`src/rtl/uart_pkg.sv`:
```
// Shared UART definitions: data width, feeder FSM encoding and default feeder sizing.
package uart_pkg;

  localparam int unsigned UART_DATA_W      = 8;
  localparam int unsigned FEED_DEPTH_DEF   = 8;
  localparam int unsigned FEED_GAP_DEF     = 0;
  localparam int unsigned FEED_TIMEOUT_DEF = 4;

  // Counter widths sized for the legal ranges of GAP_CYCLES (0..255) and BUSY_TIMEOUT (2..15)
  localparam int unsigned FEED_GAP_W = 8;
  localparam int unsigned FEED_TO_W  = 4;

  typedef logic [UART_DATA_W-1:0] uart_byte_t;

  typedef enum logic [2:0] {
    FEED_IDLE      = 3'd0,
    FEED_LAUNCH    = 3'd1,
    FEED_WAIT_BUSY = 3'd2,
    FEED_WAIT_DONE = 3'd3,
    FEED_GAP       = 3'd4
  } feed_state_e;

endpackage

```
`src/rtl/uart_byte_fifo.sv`:
```
// Circular byte FIFO for the UART feeder: storage, wrap-around pointers, occupancy count.
module uart_byte_fifo
  import uart_pkg::*;
#(
  parameter int unsigned DEPTH = FEED_DEPTH_DEF
) (
  input  logic                   clk,
  input  logic                   rst_n,
  input  uart_byte_t             wr_data,
  input  logic                   wr_valid,
  output logic                   wr_ready,
  input  logic                   rd_pop,
  output uart_byte_t             rd_data,
  output logic [$clog2(DEPTH):0] level,
  output logic                   empty
);

  localparam int unsigned PTR_W = $clog2(DEPTH);
  localparam int unsigned CNT_W = $clog2(DEPTH) + 1;

  uart_byte_t        mem [DEPTH];
  logic [PTR_W-1:0]  wr_ptr;
  logic [PTR_W-1:0]  rd_ptr;
  logic [CNT_W-1:0]  count;
  logic              push_c;
  logic              pop_c;

  // Full gates the write outright, so a pop in the same cycle never lets a full write through
  assign wr_ready = (count != CNT_W'(DEPTH));
  assign empty    = (count == '0);
  assign level    = count;
  assign rd_data  = mem[rd_ptr];
  assign push_c   = wr_valid & wr_ready;
  assign pop_c    = rd_pop & ~empty;

  always_ff @(posedge clk) begin
    if (push_c) begin
      mem[wr_ptr] <= wr_data;
    end
  end

  always_ff @(posedge clk or negedge rst_n) begin
    if (!rst_n) begin
      wr_ptr <= '0;
      rd_ptr <= '0;
      count  <= '0;
    end else begin
      if (push_c) begin
        wr_ptr <= wr_ptr + PTR_W'(1);
      end
      if (pop_c) begin
        rd_ptr <= rd_ptr + PTR_W'(1);
      end
      case ({push_c, pop_c})
        2'b10:   count <= count + CNT_W'(1);
        2'b01:   count <= count - CNT_W'(1);
        default: count <= count;
      endcase
    end
  end

endmodule

```
`src/rtl/uart_tx_feeder.sv`:
```
// Feeds buffered bytes to a UART transmitter one frame at a time with launch retry and idle gap.
// Optional UART_TX_FEEDER_CTS_EN adds a synchronized active-low cts_n launch gate.
module uart_tx_feeder
  import uart_pkg::*;
#(
  parameter int unsigned DEPTH        = FEED_DEPTH_DEF,
  parameter int unsigned GAP_CYCLES   = FEED_GAP_DEF,
  parameter int unsigned BUSY_TIMEOUT = FEED_TIMEOUT_DEF
) (
  input  logic                   clk,
  input  logic                   rst_n,
  input  logic [UART_DATA_W-1:0] wr_data,
  input  logic                   wr_valid,
  output logic                   wr_ready,
  output logic [UART_DATA_W-1:0] tx_data,
  output logic                   tx_start,
  input  logic                   tx_busy,
  output logic [$clog2(DEPTH):0] level,
  output logic                   empty,
  output logic                   launch_err,
  input  logic                   err_clr
`ifdef UART_TX_FEEDER_CTS_EN
  ,
  input  logic                   cts_n
`endif
);

  feed_state_e           state;
  feed_state_e           state_nx;
  uart_byte_t            fifo_rd_data;
  logic                  pop_c;
  logic                  cts_ok_c;
  logic                  err_set_c;
  logic                  tx_start_nx;
  uart_byte_t            tx_data_nx;
  logic                  launch_err_nx;
  logic [FEED_GAP_W-1:0] gap_cnt;
  logic [FEED_GAP_W-1:0] gap_cnt_nx;
  logic [FEED_TO_W-1:0]  to_cnt;
  logic [FEED_TO_W-1:0]  to_cnt_nx;

  uart_byte_fifo #(
    .DEPTH (DEPTH)
  ) u_fifo (
    .clk      (clk),
    .rst_n    (rst_n),
    .wr_data  (wr_data),
    .wr_valid (wr_valid),
    .wr_ready (wr_ready),
    .rd_pop   (pop_c),
    .rd_data  (fifo_rd_data),
    .level    (level),
    .empty    (empty)
  );

`ifdef UART_TX_FEEDER_CTS_EN
  logic [1:0] cts_sync;

  // Two-flop synchronizer; resets to "not clear" so nothing launches before cts_n is seen
  always_ff @(posedge clk or negedge rst_n) begin
    if (!rst_n) begin
      cts_sync <= 2'b11;
    end else begin
      cts_sync <= {cts_sync[0], cts_n};
    end
  end

  assign cts_ok_c = ~cts_sync[1];
`else
  assign cts_ok_c = 1'b1;
`endif

  always_ff @(posedge clk or negedge rst_n) begin
    if (!rst_n) begin
      state      <= FEED_IDLE;
      tx_start   <= 1'b0;
      tx_data    <= '0;
      launch_err <= 1'b0;
      gap_cnt    <= FEED_GAP_W'(GAP_CYCLES);
      to_cnt     <= '0;
    end else begin
      state      <= state_nx;
      tx_start   <= tx_start_nx;
      tx_data    <= tx_data_nx;
      launch_err <= launch_err_nx;
      gap_cnt    <= gap_cnt_nx;
      to_cnt     <= to_cnt_nx;
    end
  end

  // Next-state and output decode; tx_data only moves on a pop, so retries resend the same byte
  always_comb begin
    state_nx    = state;
    tx_start_nx = 1'b0;
    tx_data_nx  = tx_data;
    gap_cnt_nx  = gap_cnt;
    to_cnt_nx   = to_cnt;
    pop_c       = 1'b0;
    err_set_c   = 1'b0;

    case (state)
      FEED_IDLE: begin
        if (!empty && cts_ok_c) begin
          pop_c       = 1'b1;
          tx_data_nx  = fifo_rd_data;
          tx_start_nx = 1'b1;
          state_nx    = FEED_LAUNCH;
        end
      end
      FEED_LAUNCH: begin
        to_cnt_nx = '0;
        state_nx  = FEED_WAIT_BUSY;
      end
      FEED_WAIT_BUSY: begin
        if (tx_busy) begin
          state_nx = FEED_WAIT_DONE;
        end else begin
          to_cnt_nx = to_cnt + FEED_TO_W'(1);
          if (to_cnt == FEED_TO_W'(BUSY_TIMEOUT - 1)) begin
            err_set_c   = 1'b1;
            tx_start_nx = 1'b1;
            state_nx    = FEED_LAUNCH;
          end
        end
      end
      FEED_WAIT_DONE: begin
        if (!tx_busy) begin
          gap_cnt_nx = FEED_GAP_W'(GAP_CYCLES);
          state_nx   = FEED_GAP;
        end
      end
      FEED_GAP: begin
        if (gap_cnt == '0) begin
          state_nx = FEED_IDLE;
        end else begin
          gap_cnt_nx = gap_cnt - FEED_GAP_W'(1);
        end
      end
      default: begin
        state_nx = FEED_IDLE;
      end
    endcase

    launch_err_nx = err_set_c ? 1'b1 : (err_clr ? 1'b0 : launch_err);
  end

endmodule

```
`config.mk`:
```
export PLATFORM = asap7
export DESIGN_NAME = uart_tx_feeder
export DESIGN_NICKNAME = d
export VERILOG_FILES = /design/src/rtl/uart_pkg.sv /design/src/rtl/uart_byte_fifo.sv /design/src/rtl/uart_tx_feeder.sv
export SDC_FILE = /design/constraint.sdc
export NUM_CORES = 1
export LEC_CHECK = 0
export ABC_AREA = 0
export BUFFER_PORTS_ARGS = -buffer_cell BUFx2_ASAP7_75t_R
export CORE_ASPECT_RATIO = 1.5
export CORE_UTILIZATION = 50
export CORNER = TC
export CTS_BUF_LIST = BUFx4_ASAP7_75t_R BUFx8_ASAP7_75t_R
export DETAILED_ROUTE_END_ITERATION = 12
export PLACE_DENSITY = 0.67
export SLEW_MARGIN = 20
export SYNTH_ARGS = -nofsm -noshare
export SYNTH_HDL_FRONTEND = slang
export SYNTH_SLANG_ARGS = --single-unit
export TNS_END_PERCENT = 5
```
`constraint.sdc`:
```
# times in ps, capacitances in fF
create_clock -name clk -period 940 [get_ports clk]
set_clock_uncertainty 5 [all_clocks]
set_input_delay 188 -clock clk [delete_from_list [all_inputs] [get_ports clk]]
set_output_delay 188 -clock clk [all_outputs]
set_load 5 [all_outputs]
```
==> results of run 1 <==
==> worst reg2reg max path: cells and delay by family, from the launching register on <==
family	cells	stage delay (ps)
DFF	1	95
AOI/OAI and AO/OA	1	32
and+or+nand+nor	4	152
adders and majority gates	1	28
xor gates and xnor gates	1	29
==> logic make-up after synthesis <==
family | Yosys count | share of synthesized area, %
simple gates | 174 | 21.90
compound gates | 159 | 22.78
buf+inv | 121 | 9.670
flops | 99 | 43.76
xor+xnor | 7 | 1.558
fa+ha+maj | 1 | 0.2797
other cells | 1 | 0.05994
==> Yosys cell counts <==
library cell and n:
XNOR2x1 1, OA22x2 1, OA31x2 8, NAND3x1 2, AOI211x1 1, NOR3x1 1
OR5x1 1, OAI21x1 6, INVx2 1, AND4x1 6, AOI21x1 3, NAND3x2 1
OA211x2 21, AO21x2 2, AO32x1 2, OR4x1 3, OR2x2 1, AO21x1 91
DFFHQNx1 64, AOI22x1 1, TIEHIx1 1, OR2x6 1, NAND2x1 53, AND2x2 10
FAx1 1, AO31x2 1, OA21x2 21, NAND2x2 1, BUFx6f 4, BUFx4f 2
INVx1 89, BUFx12f 2, AO22x1 1, XNOR2x2 6, BUFx2 17, OR3x1 9
AND3x1 66, NOR2x1 18, BUFx3 6, DFFASRHQNx1 35, AND5x1 1
==> final timing paths <==
check / cells after the start / start / slack [ps] / to
setup / recovery: 2 / u_fifo.level[1]$_DFFE_PN0P_ / 477 / empty
hold / removal: 1 / gap_cnt[7]$_DFFE_PN0P_ / 50 / gap_cnt[7]$_DFFE_PN0P_
setup reg to reg: 7 / u_fifo.level[1]$_DFFE_PN0P_ / 586 / u_fifo.level[2]$_DFFE_PN0P_
hold reg to reg: 1 / gap_cnt[7]$_DFFE_PN0P_ / 50 / gap_cnt[7]$_DFFE_PN0P_
max in group asynchronous: 1 / rst_n / 754 / u_fifo.wr_ptr[2]$_DFFE_PN0P_
min in group asynchronous: 1 / rst_n / 137 / launch_err$_DFFE_PN0P_
==> layout make-up <==
cell class	instances	area, µm²
fillers	805	65.04
multi-input cells	341	33.94
flip-flops and latches	99	31.93
inverters	90	3.951
well taps	108	3.149
repair buffers	29	2.129
tie cells	35	1.531
clock buffers	11	1.268
clock inverters	5	0.3499
==> power by group through the flow <==
stage	sequential [W]	combinational (W)	clock, W
after floorplan	0.000260	0.000318	0
after global placement	0.000275	0.000324	0
after detailed placement	0.000276	0.000327	0
after CTS	0.000271	0.000328	0.0000684
after global routing	0.000274	0.000345	0.0000722
final	0.000271	0.000328	0.0000683
==> cell usage in the layout, fill, tap and decap left out, drive strengths merged, types with 2 or more instances in the layout <==
cell type,count
AND2,10
AND3,66
AND4,6
AO21,93
AO32,2
AOI21,3
BUF,40
DFFASRHQN,35
DFFHQN,64
INV,95
NAND2,54
NAND3,3
NOR2,18
OA21,21
OA211,21
OA31,8
OAI21,6
OR2,2
OR3,9
OR4,3
TIEHI,35
XNOR2,7
==> flip-flops by register name (all words and copies together) (netlist names) <==
register,count
state,3
u_fifo.rd_ptr,3
gap_cnt,8
u_fifo.wr_ptr,3
tx_start,1
tx_data,8
u_fifo.mem,64
u_fifo.level,4
launch_err,1
to_cnt,4
==> per-layer routing <==
layer	vias to the layer above	routed length [µm]	share of wire (%)
M7	-	0	0
M6	0	0	0
M5	0	23	1.7
M4	19	83	6.1
M3	210	739	54
M2	2635	520	38
M1	1914	-	-
==> through the flow <==
step,instances,setup WS [ps],cell area [µm²]
floorplan,596,560.0,74.46
global placement,702,521.5,76.63
detailed placement,702,517.3,76.63
CTS,718,475.9,78.25
global route,718,469.4,78.25
finish,718,476.6,78.25
==> reports/summary.md, run 1 <==
- 7 — highest net fanout along the worst path
- 0 — Hold Violations, Final
- 19.67% — fraction of final layout cells with drive strength greater than 1
- 2.411 mV — worst-case vdd ir drop
- 25.57% — top-area cell type share of the netlist area
- 0 — antenna diode count
- output pin — CP Capture Type
- register — category of the worst setup path launch point
- 29 — I/O pin cnt
- 1366 µm — aggregate routed wire length
- 50.26 ps — worst slack on hold paths
- reg2out — path type of the worst setup path
- DFFHQNx1, DFFASRHQNx1, AO21x1 — leading post-synthesis cells by cell area
- no — RSZ-0062 raised after global routing
- 4778 — via count
- reg2reg — Hold Path Class
- 8521 nW/µm² — power per cell area
- 619 — post-layout net count
- flip-flops — Top delay family on crit path
- 30 ps — Reg clk slew, reported paths
- 54.61% — final core utilization
- 19.37% — fraction of M2 tracks used by global routing
- 54 — std cell rows
- 2193 µm — global-route wire length before repair
- 3 — iteration count of the initial detailed-routing pass
- 99 — number of synthesized register bits
- 49.30% — share of the cycle needed by the critical path after routing
- 213.1 ps — Worst Tran Pin Value
- 2 — maximum clock path buffer count
- 3 — number of levels in the clock H-tree
- 89 — Iter 0 DRT Violations
- 0 — Setup Fix Bufs, Post-CTS
- 0.0004014 W — P_int
- 8.648% — overall fraction of global-route tracks in use
- 41 — Distinct cells, synth
- 0 — final antenna-violating net count
- 67 — largest net degree at the start of global routing
- 2158 MHz — maximum clock rate
- 0 — number of maximum-capacitance constraint violations
- 562 — Mapped Cells
- 1 — Synth warnings
- DFFASRHQNx1 — cell at the slowest stage of the critical path
- 0.0002653 W — Switch Pwr
- built — clock tree from TritonCTS
- 99 — sinks on the clock net
- 1.903 µm — average wire length per cell after detail routing
- M2 — peak-usage layer in the global routing report
- 4440 — vias in the first global route
- 143.3 µm² — total core area
- 49.2% — Combinational Power Share
- 28 — count of input and output buffers
- 270 ps — critical path arrival
- 10.2% — part of the power in the clock network
- 1 — critical path buffer and inverter count
- 199.2 µm² — Total Die Area
- 747 ps — Req. time, crit path
- BUFx4 — cell chosen for the clock root
- 67 ps — clock insertion delay at the later pin of the skew report
- 7.233% — Synth-to-Final Area Change
- 11.86 µm — overall die width
- 0 — hold bufs inserted after CTS
- 39.79% — fraction of power spent switching nets
- 72.97 µm² — post-synthesis instance area
- 18.62% — GR M3 Demand/Resource
- AND4x1, BUFx2 — worst-path cell chain
- 0 — final slew viol count
- 43.76% — fraction of the yosys area taken by sequential cells
- 50.93% — starting density of the core
- 95 ps — crit-path max cell delay
- 0 — number of endpoints failing setup at the final stage
- 0.1298 µm² — post-synthesis area per instance
- 9 — Inserted Clock Buffers
- 0 — DRC violation count after routing
- 0.0006668 W — post-layout power
- DFFHQNx1 — Synth area leader
- 33.40% — relative slew slack
- 16.80 µm — height of the die
- 1.744% — M4 usage
- 0 ps — final setup TNS
- 987.4 µm — HPWL Detailed
- 0.5442 — final estimated routing congestion in global placement
- 0 — grt total ovfl
- 463.4 ps — min Tclk post-route
- complete, no violations — run status
- 6.655 — Avg Vias per Cell
- 56.29 nW — Static Leak
- 0 — total of cells resized after clock tree synthesis
- 40.6% — sequential share of power
Power figures use the tool's default switching activity.
==> run 2: changes to the inputs <==
==> constraint.sdc (replaced) <==
# times in ps, capacitances in fF
create_clock -name clk -period 460 [get_ports clk]
set_clock_uncertainty 5 [all_clocks]
set_input_delay 92 -clock clk [delete_from_list [all_inputs] [get_ports clk]]
set_output_delay 92 -clock clk [all_outputs]
set_load 5 [all_outputs]
==> run 2 against run 1 <==
  * Total power rose by 100%
  * Combinational power rose by 110%
  * Non-clock buffer count did not move
  * Clock-buffer cell count fell by 1
  * First-iteration DRC count rose by 26%
  * Via count rose by 1.8%
  * Register-to-register slack got worse by 470 ps
  * Sequential share of layout area barely moved
  * Flip-flop and latch count did not move
  * Sequential power rose by 100%
  * Utilization barely moved
  * Largest cell class unchanged
  * Design area barely moved
==> reports/summary.md, run 2 (same netlist as run 1, synthesis figures left out) <==
- 0 — number of maximum-capacitance constraint violations
- output pin — CP Capture Type
- reg2out — path type of the worst setup path
- 363 ps — Req. time, crit path
- 99 — sinks on the clock net
- u_fifo.mem — register with the most flip-flops
- DFFASRHQNx1 — cell at the slowest stage of the critical path
- 143.3 µm² — total core area
- 0 — hold bufs inserted after CTS
- 29 — I/O pin cnt
- 0 — grt total ovfl
- 31.93 µm² — sequential cell area
- no — RSZ-0062 raised after global routing
- 28 — count of input and output buffers
- built — clock tree from TritonCTS
- 79.05% — share of the cycle needed by the critical path after routing
- 16.80 µm — height of the die
- complete, no violations — run status
- 0 — Hold Violations, Final
- 1.889 µm — average wire length per cell after detail routing
- 0 — antenna diode count
- 33.94 µm² — multi-input logic area
- 19.67% — fraction of final layout cells with drive strength greater than 1
- 112 — Iter 0 DRT Violations
- 363.6 ps — min Tclk post-route
- 1356 µm — aggregate routed wire length
- 0 — final antenna-violating net count
- 69 ps — clock insertion delay at the later pin of the skew report
- flip-flops — Top delay family on crit path
- 227.7 ps — Worst Tran Pin Value
- 2 — iteration count of the initial detailed-routing pass
- 8.534% — overall fraction of global-route tracks in use
- 4864 — via count
- 6.774 — Avg Vias per Cell
- 267 ps — critical path arrival
- 37.51 ps — worst slack on hold paths
- 30 ps — Reg clk slew, reported paths
- 9 — Inserted Clock Buffers
- 17410 nW/µm² — power per cell area
- 0 — total of cells resized after clock tree synthesis
- in2reg — Hold Path Class
- 619 — post-layout net count
- register — category of the worst setup path launch point
- 1 — critical path buffer and inverter count
- 199.2 µm² — Total Die Area
- AO21x1, INVx1, AND3x1 — leading cell types in the layout, fill and taps excluded
- 2159 µm — global-route wire length before repair
- 0 — Setup Fix Bufs, Post-CTS
- 11.86 µm — overall die width
- 0.5196 — final estimated routing congestion in global placement
- 803 — number of fill cells in the layout
- AND4x1, BUFx2 — worst-path cell chain
- 94 ps — crit-path max cell delay
- 0 — DRC violation count after routing
- 50.93% — starting density of the core
- 28.83% — relative slew slack
- 2750 MHz — maximum clock rate
- 56.26 nW — Static Leak
- 5.835 mV — worst-case vdd ir drop
- 0 — final slew viol count
- 64 — max reg flops
- 0 ps — final setup TNS
- 0 — number of endpoints failing setup at the final stage
- u_fifo.mem: 64 flops, gap_cnt: 8 flops, tx_data: 8 flops — largest registers in the final layout
- 67 — largest net degree at the start of global routing
- 960.7 µm — HPWL Detailed
- 2 — maximum clock path buffer count
- 7 — highest net fanout along the worst path
- 3 — number of levels in the clock H-tree
- AO21x1 — leading cell type in the layout, fill and taps excluded
- 7.193% — Synth-to-Final Area Change
- BUFx4 — cell chosen for the clock root
- 54 — std cell rows
- 4386 — vias in the first global route
[run 2: changes by cell type in the layout (fill, tap and decap cells not counted)]
cell   previous run  this run
INVx4             0         3
BUFx8             2         1
INVx2             4         2
[run 2: area by class of cell]
cell class / instances / area share (%)
tie cells: 35 / 1.957
flip-flops and latches: 99 / 40.82
clock inverters: 6 / 0.6337
inverters: 90 / 5.051
multi-input cells: 341 / 43.39
clock buffers: 10 / 1.398
repair buffers: 29 / 2.721
well taps: 108 / 4.026
[run 2: metrics by stage]
stage	setup slack (ps)	cells	power (W)	cell area [µm²]	utilization (%)
after detailed placement	120.5	702	0.001233	76.63	53.48
after global placement	124.4	702	0.001227	76.63	53.48
after CTS	94.28	718	0.001365	78.22	54.59
final	96.37	718	0.001362	78.22	54.59
after global routing	86.15	718	0.001412	78.22	54.59
after floorplan	143.5	596	0.001182	74.46	-
[run 2: worst paths after layout]
kind	startpoint	end	slack, ps	depth (start not counted)
setup / recovery	u_fifo.level[1]$_DFFE_PN0P_	empty	96	2
min in group asynchronous	rst_n	gap_cnt[7]$_DFFE_PN0P_	42	1
hold reg to reg	gap_cnt[7]$_DFFE_PN0P_	gap_cnt[7]$_DFFE_PN0P_	52	1
max in group asynchronous	rst_n	u_fifo.level[0]$_DFFE_PN0P_	370	1
setup reg to reg	u_fifo.level[1]$_DFFE_PN0P_	u_fifo.level[2]$_DFFE_PN0P_	113	7
hold / removal	err_clr	launch_err$_DFFE_PN0P_	38	3
[run 2: routing by layer]
layer  routed length [µm]  track usage, %  share of wire (%)  vias to the layer above
M4                     79           1.785                5.8                       22
M7                      0               0                  0                        -
M5                     23           2.004                1.7                        0
M2                    502           17.96                 37                     2720
M6                      0               0                  0                        0
M1                      -               -                  -                     1913
M3                    751           19.35                 55                      209
[run 2: worst reg2reg max path: cells and delay by family (launching register included)]
kind            cells  stage delay [ps]
simple gates        4              141
flops               1               94
compound gates      1               33
fa+ha+maj           1               29
xor+xnor            1               29
[run 2: power by group]
group / total (W) / internal [W] / switching [W] / leakage, nW
combinational: 0.000673 / 0.000314 / 0.000359 / 33.8
sequential: 0.000552 / 0.000453 / 0.0000989 / 20.6
clock: 0.000137 / 0.0000487 / 0.0000881 / 1.88
==> run 3: changes to the inputs <==
--- a/config.mk
+++ b/config.mk
@@ -5,7 +5,7 @@
 export SDC_FILE = /design/constraint.sdc
 export NUM_CORES = 1
 export LEC_CHECK = 0
-export ABC_AREA = 0
+export ABC_AREA = 1
 export BUFFER_PORTS_ARGS = -buffer_cell BUFx2_ASAP7_75t_R
 export CORE_ASPECT_RATIO = 1.5
 export CORE_UTILIZATION = 50
==> constraint.sdc (replaced) <==
# times in ps, capacitances in fF
create_clock -name clk -period 340 [get_ports clk]
set_clock_uncertainty 5 [all_clocks]
set_input_delay 68 -clock clk [delete_from_list [all_inputs] [get_ports clk]]
set_output_delay 68 -clock clk [all_outputs]
set_load 5 [all_outputs]
==> run 3 against run 2 <==
  * Design area down 0.13%
  * Register-to-register slack worse by 98 ps
  * Non-clock buffer count up 12
  * First-iteration DRC count down 16%
  * Synthesized cell count down 7.8%
  * Sequential power up 39%
  * Die area down 2.1%
  * Total power up 37%
  * Global-route usage down 0.75 points
  * Critical path depth up 9
==> reports/summary.md, run 3 <==
- 367 ps — critical path arrival
- 1985 µm — global-route wire length before repair
- 0 — DRC violation count after routing
- 4 — highest net fanout along the worst path
- 64 — max reg flops
- 633 µm — DR WL M3
- 738 — number of fill cells in the layout
- u_fifo.mem: 64 flops, gap_cnt: 8 flops, tx_data: 8 flops — largest registers in the final layout
- 0 — grt total ovfl
- 54.31 nW — Static Leak
- DFFHQNx1, DFFASRHQNx1, AO21x1 — leading post-synthesis cells by cell area
- AO21x1, NOR2x1, DFFHQNx1 — leading cell types in the layout, fill and taps excluded
- 28 — count of input and output buffers
- 71.15 µm² — post-synthesis instance area
- 673 — placed cells
- 11.74 µm — overall die width
- reg2reg — path type of the worst setup path
- BUFx4 — cell chosen for the clock root
- 95.38% — share of the cycle needed by the critical path after routing
- 595 — post-layout net count
- NAND2x1 — CP dominant cell by count
- 16 ps — reg2reg setup slack
- 17.41% — fraction of final layout cells with drive strength greater than 1
- 0.5223 — final estimated routing congestion in global placement
- 36 — largest net degree at the start of global routing
- 76 ps — crit-path max cell delay
- 861.5 µm — HPWL Detailed
- 383 ps — Req. time, crit path
- 0 — number of maximum-capacitance constraint violations
- 44.88% — fraction of the yosys area taken by sequential cells
- 692 — number of standard cells in the final layout excluding fillers
- 11 — depth of the most critical reg-to-reg path
- NAND2x1, NOR2x1, INVx2, NOR2x1, NAND2x1, INVx1, FAx1, XOR2x2, NAND2x1, OA21x2, OAI21x1 — worst-path cell chain
- DFFASRHQNx1 — cell at the slowest stage of the critical path
- u_fifo.level[2]$_DFFE_PN0P_ — Worst R2R End
- 3 — iteration count of the initial detailed-routing pass
- register — category of the worst setup path launch point
- 5.621 mV — worst-case vdd ir drop
- 0.1374 µm² — post-synthesis area per instance
- 3 — number of levels in the clock H-tree
- DFFHQNx1 — Synth Flop Type
- 94 — Iter 0 DRT Violations
- 9.796% — Synth-to-Final Area Change
- 0 ps — final setup TNS
- 51.44% — starting density of the core
- 0 — antenna diode count
- 65 µm — routed wire length on M4
- 160.4 ps — Worst Tran Pin Value
- 35.35% — share of async-settable or async-resettable flops after synthesis
- launch_err$_DFFE_PN0P_ — hold path endpoint
- state[0]$_DFFE_PN0P_ — reg-to-reg startpoint
- 1.744 µm — average wire length per cell after detail routing
- 49.89% — relative slew slack
- 324.3 ps — min Tclk post-route
- 29 ps — Reg clk slew, reported paths
- 0 — final slew viol count
- AO21x1 — most common cell in the synthesized netlist
- 99 — sinks on the clock net
- 53 — std cell rows
- 4430 — via count
- 23940 nW/µm² — power per cell area
- 0 — number of endpoints failing setup at the final stage
- 34 — Distinct cells, synth
- 0 — final antenna-violating net count
- 26.23% — top-area cell type share of the netlist area
- 482 µm — wl on M2
- 99 — number of synthesized register bits
- in2reg — Hold Path Class
- 66 ps — clock insertion delay at the later pin of the skew report
- 7.785% — overall fraction of global-route tracks in use
- 29 — I/O pin cnt
- 3084 MHz — maximum clock rate
- 9 — Inserted Clock Buffers
- AO21x1, NOR2x1, DFFHQNx1 — top cells by count, synth
- 1207 µm — aggregate routed wire length
- built — clock tree from TritonCTS
- DFFHQNx1 — Synth area leader
- no — RSZ-0062 raised after global routing
- 3 — number of instances on the worst hold path
- register — CP Capture Type
- 0 — Hold Violations, Final
- u_fifo.mem — register with the most flip-flops
- 2 — maximum clock path buffer count
- complete, no violations — run status
- 195.0 µm² — Total Die Area
- 4193 — vias in the first global route
- 1 — Synth warnings
- 138.3 µm² — total core area
- AO21x1 — leading cell type in the layout, fill and taps excluded
- err_clr — origin of the worst min-delay path
- 16.61 µm — height of the die
- 518 — Mapped Cells
- 6.402 — Avg Vias per Cell
==> run 3: cell types whose count changed after synthesis, sizes merged, moves of 15 or more <==
| cell | before | now |
|---|---|---|
| OA211 | 21 | 0 |
| AND3 | 66 | 9 |
| INV | 90 | 62 |
| NOR2 | 18 | 80 |
| NAND2 | 54 | 24 |
| OAI21 | 6 | 21 |
==> run 3: stage by stage <==
step	power, W	utilization [%]	setup WS [ps]	area (µm²)	hold WS [ps]
3_3_place_gp	0.001683	55.01	13.77	76.09	51.12
4_1_cts	0.001872	56.29	2.836	77.86	0.8886
3_5_place_dp	0.001696	55.01	3.971	76.09	51.84
2_1_floorplan	0.001594	-	4.996	72.64	41.84
5_1_grt	0.001943	56.48	2.432	78.12	13.37
6_report	0.001870	56.48	15.71	78.12	17.98
==> run 3: cells by family (layout without fill, tap and decap cells) <==
logic type	Yosys count	in the layout	share of synthesized area (%)
buffers and inverters	85	119	7.439
flip-flops	99	99	44.88
AO/OA/AOI/OAI	155	155	22.23
other	1	35	0.06148
AND/OR/NAND/NOR	169	169	23.30
adder cells (fa/ha/maj)	1	1	0.2869
XOR/XNOR	8	8	1.803
==> run 3: worst max-delay path by stage <==
stage	start	end	slack, ps	cells after the start
3_3_place_gp	state[2]$_DFFE_PN0P_	u_fifo.level[2]$_DFFE_PN0P_	14	11
2_1_floorplan	u_fifo.level[2]$_DFFE_PN0P_	u_fifo.level[2]$_DFFE_PN0P_	5	9
3_5_place_dp	state[2]$_DFFE_PN0P_	u_fifo.level[2]$_DFFE_PN0P_	4	11
6_report	state[0]$_DFFE_PN0P_	u_fifo.level[2]$_DFFE_PN0P_	16	11
5_1_grt	state[0]$_DFFE_PN0P_	u_fifo.level[2]$_DFFE_PN0P_	2	11
4_1_cts	state[2]$_DFFE_PN0P_	u_fifo.level[2]$_DFFE_PN0P_	3	11
==> run 3: where the power goes <==
part           total [W]  internal (W)  switching (W)
sequential      0.000768      0.000627       0.000141
clock           0.000184     0.0000594       0.000125
combinational   0.000919      0.000423       0.000495
total            0.00187       0.00111       0.000761
==> run 3: cell type report <==
class	instances	area, µm²	share of cell area, %
Tap cell	106	3.091	3.957
Tie cell	35	1.531	1.960
Inverter	62	2.756	3.527
Clock buffer	9	0.9185	1.176
Timing Repair Buffer	41	3.164	4.050
Clock inverter	7	0.8456	1.082
Sequential cell	99	31.93	40.87
Multi-Input combinational cell	333	33.88	43.37
==> run 3: timing repair <==
item                       4_1_cts  5_1_grt
resized for setup                0        1
hold endpoints to repair         0        1
hold buffers                     0        1
setup endpoints to repair        0        2
setup buffers                    0        2
==> run 3: worst max-delay path, delay by kind of cell, from the launching register on <==
| kind | cells | cell delay, ps |
|---|---|---|
| buffers and inverters | 2 | 33 |
| adder cells (fa/ha/maj) | 1 | 25 |
| AND/OR/NAND/NOR | 5 | 108 |
| XOR/XNOR | 1 | 32 |
| flip-flops | 1 | 76 |
| AO/OA/AOI/OAI | 2 | 27 |
==> run 3: layer usage <==
layer  global-route usage [%]  up-vias  share of wire (%)
M3                      16.57      140                 52
M4                      1.972       30                5.4
M6                          0        0                  0
M7                          0        -                  0
M5                      2.054        0                2.2
M1                          -     1802                  -
M2                      17.20     2458                 40
